==> src/rtl/tran_switch_sched.sv <==
// Break-before-make round-robin scheduler for a shared switched net.
// Sequences switch-on, driver-on, driver-off, switch-off and dead time per owner.
module tran_switch_sched #(
  parameter int unsigned N_REQ    = 4,
  parameter int unsigned DEAD_CYC = 2,
  parameter int unsigned MAX_HOLD = 16
) (
  input  logic                       clk,
  input  logic                       rst_n,
  input  logic [N_REQ-1:0]           req,
  input  logic                       kill,
  output logic [N_REQ-1:0]           gnt,
  output logic [N_REQ-1:0]           sw_en,
  output logic [N_REQ-1:0]           drv_en,
  output logic [$clog2(N_REQ)-1:0]   owner,
  output logic                       busy
);

  localparam int unsigned OW       = $clog2(N_REQ);
  localparam int unsigned HOLD_LIM = (MAX_HOLD > 0) ? MAX_HOLD - 1 : 0;
  localparam int unsigned HW       = (HOLD_LIM > 0) ? $clog2(HOLD_LIM + 1) : 1;
  localparam int unsigned DW       = (DEAD_CYC > 1) ? $clog2(DEAD_CYC) : 1;

  typedef enum logic [2:0] {
    S_IDLE,
    S_MAKE,
    S_OWN,
    S_BREAK,
    S_DEAD
  } state_t;

  state_t            state_q, state_d;
  logic [OW-1:0]     rr_ptr, rr_d;
  logic [HW-1:0]     hold_cnt, hold_d;
  logic [DW-1:0]     dead_cnt, dead_d;
  logic [N_REQ-1:0]  gnt_d, sw_d, drv_d;
  logic [OW-1:0]     owner_d;
  logic              busy_d;

  logic [N_REQ-1:0]  own_oh, pick_oh;
  logic [OW-1:0]     pick_idx, cand;
  logic              pick_found;
  logic              preempt;

  assign own_oh  = N_REQ'(1) << owner;
  assign pick_oh = N_REQ'(1) << pick_idx;
  assign preempt = (MAX_HOLD != 0) && (hold_cnt == HW'(HOLD_LIM)) && (|(req & ~own_oh));

  // First requester at or above rr_ptr, wrapping.
  always_comb begin
    pick_found = 1'b0;
    pick_idx   = '0;
    cand       = '0;
    for (int unsigned i = 0; i < N_REQ; i++) begin
      cand = OW'((32'(rr_ptr) + i) % N_REQ);
      if (!pick_found && req[cand]) begin
        pick_found = 1'b1;
        pick_idx   = cand;
      end
    end
  end

  // Next-state and next-output logic; every output is registered below.
  always_comb begin
    state_d = state_q;
    gnt_d   = gnt;
    sw_d    = sw_en;
    drv_d   = drv_en;
    owner_d = owner;
    rr_d    = rr_ptr;
    hold_d  = hold_cnt;
    dead_d  = dead_cnt;
    case (state_q)
      S_IDLE: begin
        if (pick_found) begin
          owner_d = pick_idx;
          gnt_d   = pick_oh;
          sw_d    = pick_oh;
          drv_d   = '0;
          rr_d    = OW'((32'(pick_idx) + 32'd1) % N_REQ);
          state_d = S_MAKE;
        end
      end
      S_MAKE: begin
        if (kill) begin
          gnt_d   = '0;
          drv_d   = '0;
          state_d = S_BREAK;
        end else begin
          drv_d   = own_oh;
          hold_d  = '0;
          state_d = S_OWN;
        end
      end
      S_OWN: begin
        if (!req[owner] || kill || preempt) begin
          gnt_d   = '0;
          drv_d   = '0;
          state_d = S_BREAK;
        end else if (hold_cnt < HW'(HOLD_LIM)) begin
          hold_d = hold_cnt + HW'(1);
        end
      end
      S_BREAK: begin
        sw_d    = '0;
        dead_d  = DW'(DEAD_CYC - 1);
        state_d = S_DEAD;
      end
      S_DEAD: begin
        if (dead_cnt == '0) begin
          state_d = S_IDLE;
        end else begin
          dead_d = dead_cnt - DW'(1);
        end
      end
      default: begin
        gnt_d   = '0;
        sw_d    = '0;
        drv_d   = '0;
        state_d = S_IDLE;
      end
    endcase
    busy_d = (state_d != S_IDLE);
  end

  // Reset opens every switch at once; nothing is left driving the net.
  always_ff @(posedge clk or negedge rst_n) begin
    if (!rst_n) begin
      state_q  <= S_IDLE;
      gnt      <= '0;
      sw_en    <= '0;
      drv_en   <= '0;
      owner    <= '0;
      rr_ptr   <= '0;
      hold_cnt <= '0;
      dead_cnt <= '0;
      busy     <= 1'b0;
    end else begin
      state_q  <= state_d;
      gnt      <= gnt_d;
      sw_en    <= sw_d;
      drv_en   <= drv_d;
      owner    <= owner_d;
      rr_ptr   <= rr_d;
      hold_cnt <= hold_d;
      dead_cnt <= dead_d;
      busy     <= busy_d;
    end
  end

endmodule
==> config.mk <==
export PLATFORM = ihp-sg13g2
export DESIGN_NAME = tran_switch_sched
export DESIGN_NICKNAME = d
export VERILOG_FILES = /design/src/rtl/tran_switch_sched.sv
export SDC_FILE = /design/constraint.sdc
export NUM_CORES = 1
export LEC_CHECK = 0
export BUFFER_PORTS_ARGS = -buffer_cell sg13g2_buf_2
export CELL_PAD_IN_SITES_DETAIL_PLACEMENT = 1
export CELL_PAD_IN_SITES_GLOBAL_PLACEMENT = 1
export CORE_ASPECT_RATIO = 1.2
export CORE_MARGIN = 35
export CORE_UTILIZATION = 45
export CTS_BUF_LIST = sg13g2_buf_8 sg13g2_buf_16
export CTS_CLUSTER_DIAMETER = 80
export DETAILED_ROUTE_END_ITERATION = 12
export HOLD_SLACK_MARGIN = 0.06
export PLACE_DENSITY_LB_ADDON = 0.1
export SYNTH_ARGS = -nofsm -noshare
export SYNTH_HDL_FRONTEND = slang
export SYNTH_SLANG_ARGS = --single-unit
==> constraint.sdc <==
create_clock -name clk -period 1.4 [get_ports clk]
set_input_delay 0.14 -clock clk [delete_from_list [all_inputs] [get_ports clk]]
set_output_delay 0.14 -clock clk [all_outputs]
set_load 0.1 [all_outputs]
==> ihp-sg13g2_excerpts/config.mk <==
# Excerpt of ihp-sg13g2/config.mk
# The design's config.mk overrides what is set with ?=.
export DONT_USE_CELLS += \
sg13g2_lgcp_1 \
sg13g2_sighold \
sg13g2_slgcp_1 \
sg13g2_dfrbp_2
export MIN_ROUTING_LAYER    ?= Metal2
export MAX_ROUTING_LAYER    ?= Metal5
==> ihp-sg13g2_excerpts/tech.lef <==
# Excerpt of ihp-sg13g2/lef/sg13g2_tech.lef
LAYER Metal2
  TYPE ROUTING ;
  DIRECTION VERTICAL ;
  PITCH 0.48 ;
  WIDTH 0.20 ;
END Metal2
LAYER Metal3
  TYPE ROUTING ;
  DIRECTION HORIZONTAL ;
  PITCH 0.42 ;
  WIDTH 0.20 ;
END Metal3
LAYER Metal4
  TYPE ROUTING ;
  DIRECTION VERTICAL ;
  PITCH 0.48 ;
  WIDTH 0.20 ;
END Metal4
LAYER Metal5
  TYPE ROUTING ;
  DIRECTION HORIZONTAL ;
  PITCH 0.42 ;
  WIDTH 0.20 ;
END Metal5
# Excerpt of ihp-sg13g2/lef/sg13g2_stdcell.lef
SITE CoreSite
  CLASS CORE ;
  SIZE 0.48 BY 3.78 ;
END CoreSite
==> ihp-sg13g2_excerpts/setRC.tcl <==
# Excerpt of ihp-sg13g2/setRC.tcl
# Resistance in kohm and capacitance in pF, per um of wire. Final timing uses extracted values instead.
set_layer_rc -layer Metal2 -resistance 2.53519E-03 -capacitance 1.69121E-04
set_layer_rc -layer Metal3 -resistance 1.54329E-03 -capacitance 1.82832E-04
set_layer_rc -layer Metal4 -resistance 6.31424E-04 -capacitance 1.66454E-04
set_layer_rc -layer Metal5 -resistance 6.84051E-04 -capacitance 8.57431E-05
set_wire_rc -signal -resistance 2.07259E-03 -capacitance 1.73072E-04
set_wire_rc -clock -resistance 2.48603E-03 -capacitance 1.44812E-04
==> ihp-sg13g2_excerpts/cells.lib <==
/* An excerpt, not the whole library; the values are those that the flow read. It holds, for a
   selection of cell families, the type with the most total area after synthesis (run 1). It also
   covers part of the worst setup path after layout (run 1). Delay tables are given for some arcs of
   that path. Of an arc's conditions, only those that set its delay on the path are kept. Further
   tables are examples, with their first few index points only. Other cells, attributes and tables
   are omitted. */
/* ihp-sg13g2/lib/sg13g2_stdcell_typ_1p20V_25C.lib */
library (sg13g2_stdcell_typ_1p20V_25C) {
  delay_model : table_lookup;
  capacitive_load_unit (1,pf);
  leakage_power_unit : "1pW";
  time_unit : "1ns";
  voltage_unit : "1V";
  input_threshold_pct_fall : 50;
  input_threshold_pct_rise : 50;
  nom_temperature : 25;
  nom_voltage : 1.2;
  output_threshold_pct_fall : 50;
  output_threshold_pct_rise : 50;
  slew_lower_threshold_pct_fall : 20;
  slew_lower_threshold_pct_rise : 20;
  slew_upper_threshold_pct_fall : 80;
  slew_upper_threshold_pct_rise : 80;
  operating_conditions (sg13g2_stdcell_typ_1p20V_25C) {
    process : 1;
    temperature : 25;
    voltage : 1.2;
  }
  lu_table_template (TIMING_DELAY_7x7ds1) {
    variable_1 : input_net_transition;
    variable_2 : total_output_net_capacitance;
  }
  power_lut_template (passive_POWER_7x1ds1) {
    variable_1 : input_transition_time;
  }
  cell (sg13g2_a21o_1) {
    area : 12.7008;
    cell_leakage_power : 158.296;
    pin (X) {
      direction : "output";
      function : "((A1*A2)+B1)";
    }
    pin (A1) {
      direction : "input";
      capacitance : 0.00271758;
      rise_capacitance : 0.00270998;
      fall_capacitance : 0.00272519;
    }
    pin (A2) {
      direction : "input";
      capacitance : 0.00280734;
      rise_capacitance : 0.00285139;
      fall_capacitance : 0.00276328;
    }
    pin (B1) {
      direction : "input";
      capacitance : 0.00263163;
      rise_capacitance : 0.00269596;
      fall_capacitance : 0.00256731;
    }
  }
  cell (sg13g2_and4_1) {
    area : 14.5152;
    pin (X) {
      direction : "output";
      function : "(A*B*C*D)";
      timing () {
        related_pin : "D";
        timing_sense : positive_unate;
        timing_type : combinational;
        cell_rise (TIMING_DELAY_7x7ds1) {
          index_1 ("0.0186, 0.0966, 0.174, 0.3294, 0.6408, 1.263, 2.5074");
          index_2 ("0.001, 0.0234, 0.039, 0.0648, 0.108, 0.18, 0.3");
          values ( \
            "0.139669, 0.222515, 0.268042, 0.340424, 0.460277, 0.659686, 0.992166", \
            "0.167619, 0.250848, 0.296248, 0.368772, 0.488779, 0.688332, 1.02136", \
            "0.188147, 0.272422, 0.317811, 0.390374, 0.51056, 0.710065, 1.04319", \
            "0.219707, 0.306693, 0.352879, 0.425586, 0.545731, 0.74549, 1.07782", \
            "0.266848, 0.358678, 0.406037, 0.478739, 0.599117, 0.799065, 1.13135", \
            "0.328531, 0.433812, 0.482444, 0.556144, 0.67682, 0.876498, 1.209", \
            "0.406744, 0.535035, 0.590055, 0.667628, 0.790693, 0.991839, 1.32368" \
          );
        }
      }
    }
    pin (A) {
      direction : "input";
      capacitance : 0.00236977;
      rise_capacitance : 0.0023564;
      fall_capacitance : 0.00238314;
    }
    pin (B) {
      direction : "input";
      capacitance : 0.00249579;
      rise_capacitance : 0.00253026;
      fall_capacitance : 0.00246131;
    }
    pin (C) {
      direction : "input";
      capacitance : 0.00249119;
      rise_capacitance : 0.00253497;
      fall_capacitance : 0.00244741;
    }
    pin (D) {
      direction : "input";
      capacitance : 0.00249915;
      rise_capacitance : 0.00255237;
      fall_capacitance : 0.00244592;
    }
  }
  cell (sg13g2_dfrbpq_1) {
    area : 48.9888;
    cell_leakage_power : 510.516;
    pin (Q) {
      direction : "output";
      function : "IQ";
    }
    pin (CLK) {
      direction : "input";
      capacitance : 0.00276968;
      rise_capacitance : 0.00296935;
      fall_capacitance : 0.00253673;
      internal_power () {
        rise_power (passive_POWER_7x1ds1) {
          index_1 ("0.0186, 0.0966, 0.174");
          values ( \
            "0.0110468, 0.0106605, 0.0106869" \
          );
        }
      }
    }
    pin (D) {
      direction : "input";
      capacitance : 0.00141962;
      rise_capacitance : 0.00140953;
      fall_capacitance : 0.00142972;
    }
    pin (RESET_B) {
      direction : "input";
      capacitance : 0.00508666;
      rise_capacitance : 0.00509659;
      fall_capacitance : 0.00507838;
    }
    ff (IQ,IQN) {
      clear : "RESET_B'";
      clocked_on : "CLK";
      next_state : "D";
    }
  }
  cell (sg13g2_mux4_1) {
    area : 38.1024;
    pin (X) {
      direction : "output";
      function : "(A0*(!S0*!S1))+(A1*(S0*!S1))+(A2*(!S0*S1))+(A3*(S0*S1))";
      timing () {
        related_pin : "S0";
        timing_sense : negative_unate;
        timing_type : combinational;
        when : "(A2 * !A3 * S1)";
        cell_rise (TIMING_DELAY_7x7ds1) {
          index_1 ("0.0186, 0.0966, 0.174, 0.3294, 0.6408, 1.263, 2.5074");
          index_2 ("0.001, 0.0234, 0.039, 0.0648, 0.108, 0.18, 0.3");
          values ( \
            "0.175779, 0.256402, 0.301511, 0.373926, 0.494211, 0.694209, 1.02728", \
            "0.21308, 0.294029, 0.338883, 0.411314, 0.532334, 0.731548, 1.06431", \
            "0.238237, 0.318773, 0.363891, 0.436381, 0.556708, 0.756573, 1.09035", \
            "0.275811, 0.356416, 0.401294, 0.473722, 0.594029, 0.793962, 1.12679", \
            "0.329027, 0.40965, 0.454814, 0.527097, 0.647316, 0.847113, 1.1798", \
            "0.400326, 0.482234, 0.526959, 0.59931, 0.719753, 0.919616, 1.25221", \
            "0.490342, 0.573973, 0.618512, 0.691125, 0.811876, 1.01172, 1.34459" \
          );
        }
      }
    }
    pin (A0) {
      direction : "input";
      capacitance : 0.0027824;
      rise_capacitance : 0.00282588;
      fall_capacitance : 0.00273892;
    }
    pin (A1) {
      direction : "input";
      capacitance : 0.00275974;
      rise_capacitance : 0.00280055;
      fall_capacitance : 0.00271894;
    }
    pin (A2) {
      direction : "input";
      capacitance : 0.00278105;
      rise_capacitance : 0.0028228;
      fall_capacitance : 0.0027393;
    }
    pin (A3) {
      direction : "input";
      capacitance : 0.00284281;
      rise_capacitance : 0.00288339;
      fall_capacitance : 0.00280222;
    }
    pin (S0) {
      direction : "input";
      capacitance : 0.00824878;
      rise_capacitance : 0.00983066;
      fall_capacitance : 0.0066669;
    }
    pin (S1) {
      direction : "input";
      capacitance : 0.00501805;
      rise_capacitance : 0.0050733;
      fall_capacitance : 0.0049628;
    }
  }
  cell (sg13g2_nand2_1) {
    area : 7.2576;
    cell_leakage_power : 81.2456;
    pin (Y) {
      direction : "output";
      function : "!(A*B)";
    }
    pin (A) {
      direction : "input";
      capacitance : 0.00288593;
      rise_capacitance : 0.00292764;
      fall_capacitance : 0.00284422;
    }
    pin (B) {
      direction : "input";
      capacitance : 0.00297812;
      rise_capacitance : 0.00309603;
      fall_capacitance : 0.0028602;
    }
  }
  cell (sg13g2_o21ai_1) {
    area : 9.072;
    cell_leakage_power : 126.64;
    pin (Y) {
      direction : "output";
      function : "!((A1+A2)*B1)";
    }
    pin (A1) {
      direction : "input";
      capacitance : 0.00337155;
      rise_capacitance : 0.00346418;
      fall_capacitance : 0.00327892;
    }
    pin (A2) {
      direction : "input";
      capacitance : 0.0033406;
      rise_capacitance : 0.00352754;
      fall_capacitance : 0.00315366;
    }
    pin (B1) {
      direction : "input";
      capacitance : 0.00320963;
      rise_capacitance : 0.00329962;
      fall_capacitance : 0.00311964;
    }
  }
}
# == Use of the excerpt's cells after synthesis (run 1) ==
# synth_cell_usage
cell,n,area_um2
dfrbpq_1,25,1224.7
a21o_1,9,114.3
o21ai_1,12,108.9
nand2_1,14,101.6
mux4_1,1,38.1
and4_1,1,14.5
other types (24),82,834.6
all cells,144,2436.7

# == Slew, load and delay along the final worst setup path (run 1) ==
# With extracted wires. A load is pins plus wire; the timer also models wire resistance, so a delay can differ from the table's value at that load.
# layout_launch
path_kind,reg2reg
launch_clk_at_ns,0.1431
# layout_arcs
cell,arc,edge_in_out,wire_delay_in_ns,input_transition_ns,fanout,output_load_pF,arc_delay_ns
dfrbpq_2,CLK -> Q,rise -> fall,0.0000,0.0306,2,0.0138,0.1899
mux4_1,S0 -> X,fall -> rise,0.0002,0.0342,2,0.0100,0.2157
and4_1,D -> X,rise -> rise,0.0001,0.0603,3,0.0121,0.1957
buf_1,A -> X,rise -> rise,0.0001,0.0730,8,0.0377,0.1786
a21o_1,A2 -> X,rise -> rise,0.0002,0.1587,2,0.0096,0.1650
a21o_1,A2 -> X,rise -> rise,0.0001,0.0537,1,0.0044,0.1106
# layout_capture
arrival_ns,1.1993
t_required_ns,1.4275
setup_slack_ns,0.2282

==> results of run 1 <==
## report_power, final
| group | switching (µW) | internal, µW |
|---|---|---|
| Sequential | 146 | 1330 |
| Combinational | 917 | 401 |
| Clock | 179 | 270 |
| Total | 1240 | 2000 |
## sequential cells by signal (all words and copies together) (netlist names)
signal / count
state_q: 3
dead_cnt: 1
sw_en: 4
busy: 1
drv_en: 4
rr_ptr: 2
hold_cnt: 4
owner: 2
gnt: 4
## cell usage after synthesis (2+ instances only)
cell type  number
mux2_1          3
buf_8           2
o21ai_1        12
or3_1           3
nor4_2          2
a21o_1          9
nand2b_1        6
nor3_1          4
nand3b_1        2
nand2_1        14
nor3_2          2
buf_1           2
nand3_1        10
buf_2           2
nor2_1          8
inv_1          11
nand4_1         3
a21oi_1         9
nor2b_1         5
dfrbpq_1       25
## path summary, 6_finish.rpt
path | startpoint | end | slack, ns | depth (start not counted)
worst max-delay path | owner[1] | drv_en[2] | 0.23 | 5
worst min-delay path | rst_n | owner[1] | 0.22 | 1
worst max register to register | owner[1] | drv_en[2] | 0.23 | 5
worst min register to register | drv_en[3] | drv_en[3] | 0.30 | 2
max in group asynchronous | rst_n | hold_cnt[3] | 0.89 | 2
min in group clk | kill | state_q[0] | 0.25 | 3
## worst reg2reg max path, stage delays in order, from the launching register on
cell	delay [ns]
dfrbpq_2	0.19
mux4_1	0.22
and4_1	0.20
buf_1	0.18
a21o_1	0.17
a21o_1	0.11
## cell families (layout without fill, tap and decap cells)
family | count (synthesis) | count (layout) | share of synthesized area, %
simple gates | 64 | 64 | 25.32
compound gates | 32 | 32 | 13.70
flops | 25 | 25 | 50.26
buf+inv | 18 | 52 | 6.329
mux | 4 | 4 | 3.797
xor+xnor | 1 | 1 | 0.5957
## layer usage
metal	vias up	global-route usage (%)	share of wire (%)
Metal1	590	-	-
Metal2	530	9.406	60
Metal3	8	4.848	40
Metal4	0	0	0.30
Metal5	-	0	0
## layout make-up
type | instances | area share, %
clock buffers | 5 | 4.279
clock inverters | 3 | 0.5925
repair buffers | 33 | 10.07
flip-flops and latches | 25 | 44.50
inverters | 11 | 2.172
multi-input cells | 101 | 38.38
## metrics by stage
stage / hold WS (ns) / cell area, µm² / instances / power, µW
after floorplan: 0.2370 / 2439 / 144 / 2525
after global placement: 0.2785 / 2622 / 170 / 2776
after CTS: 0.2216 / 2756 / 178 / 3271
after global routing: 0.2257 / 2756 / 178 / 3402
after detailed placement: 0.2927 / 2622 / 170 / 2818
final: 0.2214 / 2756 / 178 / 3245
==> results.sh, run 1 <==
export IMPL_drt_total_wl_um=5064
export IMPL_antenna_found_initial=0
export IMPL_metal4WireLength_um=15
export IMPL_cts_hold_buf=0
export IMPL_post_route_period_util_pct=83.70
export IMPL_n_antenna_cell=0
export IMPL_ant_nets=0
export IMPL_crit_top_cell="a21o_1"
export IMPL_initial_core_util_pct=48.31
export IMPL_end_kind="flop"
export IMPL_final_util_pct=54.64
export IMPL_slowest_stage="mux4_1"
export IMPL_synth_cell_types=30
export IMPL_postSynthCellCount=144
export IMPL_grt_pass1_vias=1199
export IMPL_dp_slack_ns=0.1850
export IMPL_synth_area_per_cell_um2=16.92
export IMPL_multiInputGateArea_um2=1058
export IMPL_fmax_mhz=853.4
export IMPL_worstPathArrival_ns=1.20
export IMPL_fill_cells=361
export IMPL_crit_type="reg2reg"
export IMPL_crit_chain="mux4_1 > and4_1 > buf_1 > a21o_1 > a21o_1"
export IMPL_post_cts_resized=0
export IMPL_ys_top_cells_by_area="dfrbpq_1, a21o_1, o21ai_1"
export IMPL_irDropWorstVdd_v=0.01096
export IMPL_cts_buffer_depth=2
export IMPL_syn_to_final_growth_pct=13.10
export IMPL_clk_latency_ns=0.14
export IMPL_cts_buffers=5
export IMPL_cts_root_buffer="buf_8"
export IMPL_grt_pass1_wl_um=7840
export IMPL_final_max_slew_violation_count=0
export IMPL_seq_area_um2=1227
export IMPL_fin_nets=184
export IMPL_final_cell_mix="dfrbpq_1, buf_2, inv_1, nand2_1"
export IMPL_rows=20
export IMPL_synthFlopType="dfrbpq_1"
export IMPL_vias=1128
export IMPL_grt_ovfl_total=0
export IMPL_clock_sinks=25
export IMPL_rsz0062_at_grt="false"
export IMPL_yosysTopAreaCell="dfrbpq_1"
export IMPL_ys_warn_count=1
export IMPL_grt_max_degree=9
export IMPL_maxSlewHeadroom_pct=86.63
export IMPL_cts_tree="done"
export IMPL_wl_per_cell_um=28.45
export IMPL_hold_viol_final=0
export IMPL_ios=22
export IMPL_layout_commonest_cell="dfrbpq_1"
export IMPL_drv_fanout=0
export IMPL_drt_metal2_wl_um=3029
export IMPL_tns_ns=0
export IMPL_h_tree_depth=2
export IMPL_clk_pin_slew_ns=0.03
export IMPL_io_buffers=21
export IMPL_dp_hpwl_um=4151
export IMPL_synth_area_um2=2437
export IMPL_fin_skew_ns=0.002484
export IMPL_pwr_density_cell_nw_per_um2=1178
export IMPL_hold_path_class="in2async"
export IMPL_synth_top_area_share_pct=50.26
export IMPL_required_ns=1.43
export IMPL_synth_seq_area_share_pct=50.26
export IMPL_maxCapViolCount=0
export IMPL_drt_iter0_drc=92
export IMPL_dieHeight_um=150.6
export IMPL_synth_seq_cells=25
export IMPL_wl_metal3_um=2019
export IMPL_outcome="complete, no violations"
export IMPL_cts_setup_buffers=0
export IMPL_place_congestion=0.4999
export IMPL_p_leak_uw=0.1355
export IMPL_drive_gt1_share_pct=17.98
export IMPL_grtUsageTotal_pct=3.412
export IMPL_taps=0
export IMPL_drc=0
export IMPL_die_w_um=137.2
export IMPL_cp_max_fo=8
export IMPL_post_route_min_period_ns=1.172
export IMPL_setup_viol=0
export IMPL_fin_ws_ns=0.2282
export IMPL_cp_buffers_inverters=1
export IMPL_max_slew_worst_pin_slew_ns=0.3354
export IMPL_core_area_um2=5044
export IMPL_die_area_um2=20660
export IMPL_startpoint_type="flop"
export IMPL_drtPass1Iterations=4
export IMPL_synth_nets=151
export IMPL_viasPerCell=6.337
export IMPL_crit_family="compound AO/OA/AOI/OAI gates"
export IMPL_slowest_delay_ns=0.22
No activity file was read; power rests on OpenSTA's default activity.
==> run 2: changes to the inputs <==
==> constraint.sdc (replaced) <==
create_clock -name clk -period 1.15 [get_ports clk]
set_input_delay 0.115 -clock clk [delete_from_list [all_inputs] [get_ports clk]]
set_output_delay 0.115 -clock clk [all_outputs]
set_load 0.1 [all_outputs]
==> results.sh, run 2 (synthesis results as in run 1) <==
export IMPL_clock_sinks=25
export IMPL_fin_nets=191
export IMPL_clk_pin_slew_ns=0.03
export IMPL_outcome="complete, no violations"
export IMPL_drv_fanout=0
export IMPL_cts_buffers=5
export IMPL_worst_r2r_path_depth=6
export IMPL_ios=22
export IMPL_ant_nets=0
export IMPL_tns_ns=0
export IMPL_clk_latency_ns=0.14
export IMPL_final_util_pct=56.37
export IMPL_cp_max_fo=5
export IMPL_irDropWorstVdd_v=0.008713
export IMPL_grt_pass1_vias=1225
export IMPL_dp_hpwl_um=4084
export IMPL_setup_viol=0
export IMPL_initial_core_util_pct=48.31
export IMPL_drt_iter0_drc=53
export IMPL_wl_per_cell_um=27.74
export IMPL_max_slew_worst_pin_slew_ns=0.2353
export IMPL_syn_to_final_growth_pct=16.68
export IMPL_final_max_slew_violation_count=0
export IMPL_final_cell_mix="dfrbpq_1, buf_2, buf_1"
export IMPL_grtUsageTotal_pct=3.460
export IMPL_rsz0062_at_grt="true"
export IMPL_cts_tree="done"
export IMPL_crit_family="compound AO/OA/AOI/OAI gates"
export IMPL_grt_pass1_wl_um=8056
export IMPL_required_ns=1.18
export IMPL_n_antenna_cell=0
export IMPL_post_route_min_period_ns=1.099
export IMPL_antenna_found_initial=0
export IMPL_worstPathArrival_ns=1.13
export IMPL_io_buffers=21
export IMPL_drc=0
export IMPL_slowest_stage="dfrbpq_1"
export IMPL_vias=1174
export IMPL_drt_total_wl_um=5132
export IMPL_hold_path_class="in2async"
export IMPL_drtPass1Iterations=4
export IMPL_die_w_um=137.2
export IMPL_rows=20
export IMPL_cts_root_buffer="buf_8"
export IMPL_hold_viol_final=0
export IMPL_pwr_density_cell_nw_per_um2=1416
export IMPL_seq_area_um2=1228
export IMPL_post_route_period_util_pct=95.55
export IMPL_end_kind="flop"
export IMPL_taps=0
export IMPL_grt_max_degree=9
export IMPL_maxSlewHeadroom_pct=90.62
export IMPL_maxCapViolCount=0
export IMPL_core_area_um2=5044
export IMPL_hold_slack_ns=0.1909
export IMPL_drive_gt1_share_pct=21.08
export IMPL_cp_buffers_inverters=1
export IMPL_multiInputGateArea_um2=1065
export IMPL_fin_skew_ns=0.002079
export IMPL_fill_cells=341
export IMPL_fin_ws_ns=0.05123
export IMPL_place_congestion=0.4963
export IMPL_grt_ovfl_total=0
export IMPL_crit_top_cell="a21o_1"
export IMPL_startpoint_type="flop"
export IMPL_fmax_mhz=910.1
export IMPL_slowest_delay_ns=0.23
export IMPL_dieHeight_um=150.6
export IMPL_cts_buffer_depth=2
export IMPL_crit_chain="nand4_1 > a21oi_1 > nand3_1 > buf_4 > a21o_1 > a21o_1"
export IMPL_die_area_um2=20660
export IMPL_crit_type="reg2reg"
export IMPL_worst_path_stages=6
export IMPL_h_tree_depth=2
export IMPL_viasPerCell=6.346
export IMPL_dp_slack_ns=0.01154
export IMPL_p_leak_uw=0.1347
## run 2: worst paths after layout
check	end	slack, ns	from
min in group clk	state_q[0]	0.20	kill
min reg2reg	sw_en[1]	0.29	sw_en[1]
min	owner[1]	0.19	rst_n
max reg2reg	drv_en[0]	0.05	hold_cnt[1]
max	drv_en[0]	0.05	hold_cnt[1]
max in group asynchronous	drv_en[3]	0.65	rst_n
## run 2: routing by layer
layer / up-vias / wire, µm / track usage (%)
Metal5: - / 5 / 0
Metal4: 2 / 140 / 0
Metal3: 22 / 2017 / 4.948
Metal2: 548 / 2969 / 9.494
Metal1: 602 / - / -
## run 2: power breakdown
group / internal (µW) / total (µW) / switching [µW]
registers: 1620 / 1800 / 176
clock network: 329 / 551 / 222
logic: 535 / 1670 / 1140
total: 2490 / 4030 / 1540
## run 2: final cells by class
type                       instances  area share (%)
sequential                        25           43.20
inverter                          11           2.106
multi-input combinational        101           37.46
timing repair buffer              40           12.51
clock inverter                     3          0.5743
clock buffer                       5           4.148
## run 2: worst reg2reg max path: cells and delay by family (launching register included)
family,cells,stage delay [ns]
DFF,1,0.23
buffers and inverters,1,0.11
AOI/OAI and AO/OA,3,0.35
and+or+nand+nor,2,0.30
## run 2: timing repair
item	in CTS	in global routing
setup buffers	0	5
endpoints found under the setup margin	0	14
gates resized for setup	0	5
hold buffers	0	0
## run 2: per-stage QoR
stage          cells  instance area, µm²  total power, µW
2_1_floorplan    144                2440             3076
3_3_place_gp     172                2638             3387
3_5_place_dp     172                2638             3450
4_1_cts          180                2772             4006
5_1_grt          185                2843             4234
6_report         185                2843             4026
==> run 3: changes to the inputs <==
--- a/config.mk
+++ b/config.mk
@@ -5,6 +5,7 @@
 export SDC_FILE = /design/constraint.sdc
 export NUM_CORES = 1
 export LEC_CHECK = 0
+export ABC_CLOCK_PERIOD_IN_PS = 1320
 export BUFFER_PORTS_ARGS = -buffer_cell sg13g2_buf_2
 export CELL_PAD_IN_SITES_DETAIL_PLACEMENT = 1
 export CELL_PAD_IN_SITES_GLOBAL_PLACEMENT = 1
==> constraint.sdc (replaced) <==
create_clock -name clk -period 1.32 [get_ports clk]
set_input_delay 0.132 -clock clk [delete_from_list [all_inputs] [get_ports clk]]
set_output_delay 0.132 -clock clk [all_outputs]
set_load 0.1 [all_outputs]
==> results.sh, run 3 (synthesis results as in run 1) <==
export IMPL_p_leak_uw=0.1365
export IMPL_rsz0062_at_grt="false"
export IMPL_max_slew_worst_pin_slew_ns=0.2312
export IMPL_final_cell_mix="dfrbpq_1, buf_2, inv_1, nand2_1"
export IMPL_dieHeight_um=150.6
export IMPL_viasPerCell=6.324
export IMPL_pwr_density_cell_nw_per_um2=1248
export IMPL_syn_to_final_growth_pct=13.48
export IMPL_ant_nets=0
export IMPL_hold_depth=3
export IMPL_startpoint_type="flop"
export IMPL_metal4WireLength_um=75
export IMPL_crit_type="reg2reg"
export IMPL_power_frac_clock_pct=13.9
export IMPL_r2r_slack_ns=0.1
export IMPL_initial_core_util_pct=48.31
export IMPL_die_area_um2=20660
export IMPL_clk_latency_ns=0.15
export IMPL_worst_r2r_path_depth=5
export IMPL_p_comb_share_pct=40.5
export IMPL_drc=0
export IMPL_total_power_uw=3452
export IMPL_rr_startpoint="owner[1]"
export IMPL_cts_buffers=5
export IMPL_drv_fanout=0
export IMPL_cp_max_fo=7
export IMPL_place_congestion=0.4964
export IMPL_final_max_slew_violation_count=0
export IMPL_hold_slack_ns=0.2350
export IMPL_irDropWorstVdd_v=0.01591
export IMPL_grtUsageTotal_pct=3.445
export IMPL_post_route_min_period_ns=1.222
export IMPL_worstPathArrival_ns=1.23
export IMPL_grt_pass1_vias=1180
export IMPL_clock_sinks=25
export IMPL_layout_commonest_cell="dfrbpq_1"
export IMPL_hold_end="state_q[0]"
export IMPL_fin_skew_ns=0.003647
export IMPL_fin_nets=185
export IMPL_outcome="complete, no violations"
export IMPL_clk_pin_slew_ns=0.03
export IMPL_ios=22
export IMPL_antenna_found_initial=0
export IMPL_dp_hpwl_um=4081
export IMPL_grt_pass1_wl_um=7905
export IMPL_io_buffers=21
export IMPL_core_area_um2=5044
export IMPL_p_sw_uw=1320
export IMPL_vias=1132
export IMPL_wl_per_cell_um=28.40
export IMPL_post_route_period_util_pct=92.56
export IMPL_rows=20
export IMPL_maxCapViolCount=0
export IMPL_critPathLaunch="owner[1]"
export IMPL_fmax_mhz=818.5
export IMPL_setup_viol=0
export IMPL_grt_ovfl_total=0
export IMPL_sw_frac_of_total_pct=38.23
export IMPL_end_kind="flop"
export IMPL_drt_metal2_wl_um=2992
export IMPL_cts_tree="done"
export IMPL_post_cts_resized=0
export IMPL_cts_buffer_depth=2
export IMPL_drive_gt1_share_pct=18.44
export IMPL_h_tree_depth=2
export IMPL_fill_cells=345
export IMPL_drt_total_wl_um=5083
export IMPL_n_antenna_cell=0
export IMPL_drtPass1Iterations=4
export IMPL_cts_setup_buffers=0
export IMPL_hold_viol_final=0
export IMPL_cts_hold_buf=0
export IMPL_hold_start="kill"
export IMPL_maxSlewHeadroom_pct=90.78
export IMPL_hold_path_class="in2reg"
export IMPL_drt_iter0_drc=55
export IMPL_wl_metal3_um=2015
export IMPL_r2r_end="hold_cnt[3]"
export IMPL_tns_ns=0
export IMPL_grt_max_degree=9
export IMPL_power_internal_uw=2132
export IMPL_die_w_um=137.2
export IMPL_taps=0
export IMPL_cts_root_buffer="buf_8"
export IMPL_p_seq_share_pct=45.6
export IMPL_required_ns=1.33
[run 3: power by group through the flow]
| stage | logic [µW] | registers [µW] | clock network (µW) |
|---|---|---|---|
| final | 1400 | 1570 | 481 |
| after global routing | 1520 | 1600 | 521 |
| after CTS | 1420 | 1570 | 492 |
| after detailed placement | 1420 | 1580 | 0 |
| after global placement | 1390 | 1570 | 0 |
| after floorplan | 672 | 2010 | 0 |
[run 3: metal layers]
layer   global-route usage, %  vias up  share of wire [%]
Metal5                      0        -                  0
Metal4                      0        0                1.5
Metal3                  5.114       16                 40
Metal2                  9.206      527                 59
Metal1                      -      589                  -
[run 3: area by class of cell]
class | count | area (µm²) | area share [%]
Timing Repair Buffer | 34 | 286.7 | 10.37
Sequential cell | 25 | 1227 | 44.36
Clock buffer | 5 | 117.9 | 4.265
Clock inverter | 3 | 16.33 | 0.5906
Inverter | 11 | 59.88 | 2.165
Multi-Input combinational cell | 101 | 1058 | 38.25
[run 3: worst max path at each step]
stage | endpoint | slack [ns] | cells after the start
5_1_grt | gnt[3] | 0.03 | 5
2_1_floorplan | drv_en[0] | 0.04 | 5
3_3_place_gp | gnt[2] | 0.17 | 6
3_5_place_dp | hold_cnt[3] | 0.1 | 6
6_report | hold_cnt[3] | 0.1 | 5
4_1_cts | hold_cnt[3] | 0.12 | 5
[run 3: critical path, cell delays in order, from the launching register on]
cell and delay (ns):
dfrbpq_2 0.19, mux4_1 0.21, and4_1 0.26, buf_1 0.15, nand4_1 0.16, a21oi_1 0.11
[run 3: stage by stage]
step | utilization (%) | worst slack (ns) | cells | area [µm²]
6_report | 54.82 | 0.09827 | 179 | 2765
5_1_grt | 54.82 | 0.02639 | 179 | 2765
4_1_cts | 54.82 | 0.1233 | 179 | 2765
3_5_place_dp | 52.16 | 0.09553 | 171 | 2631
3_3_place_gp | 52.16 | 0.1742 | 171 | 2631
2_1_floorplan | - | 0.04129 | 144 | 2439
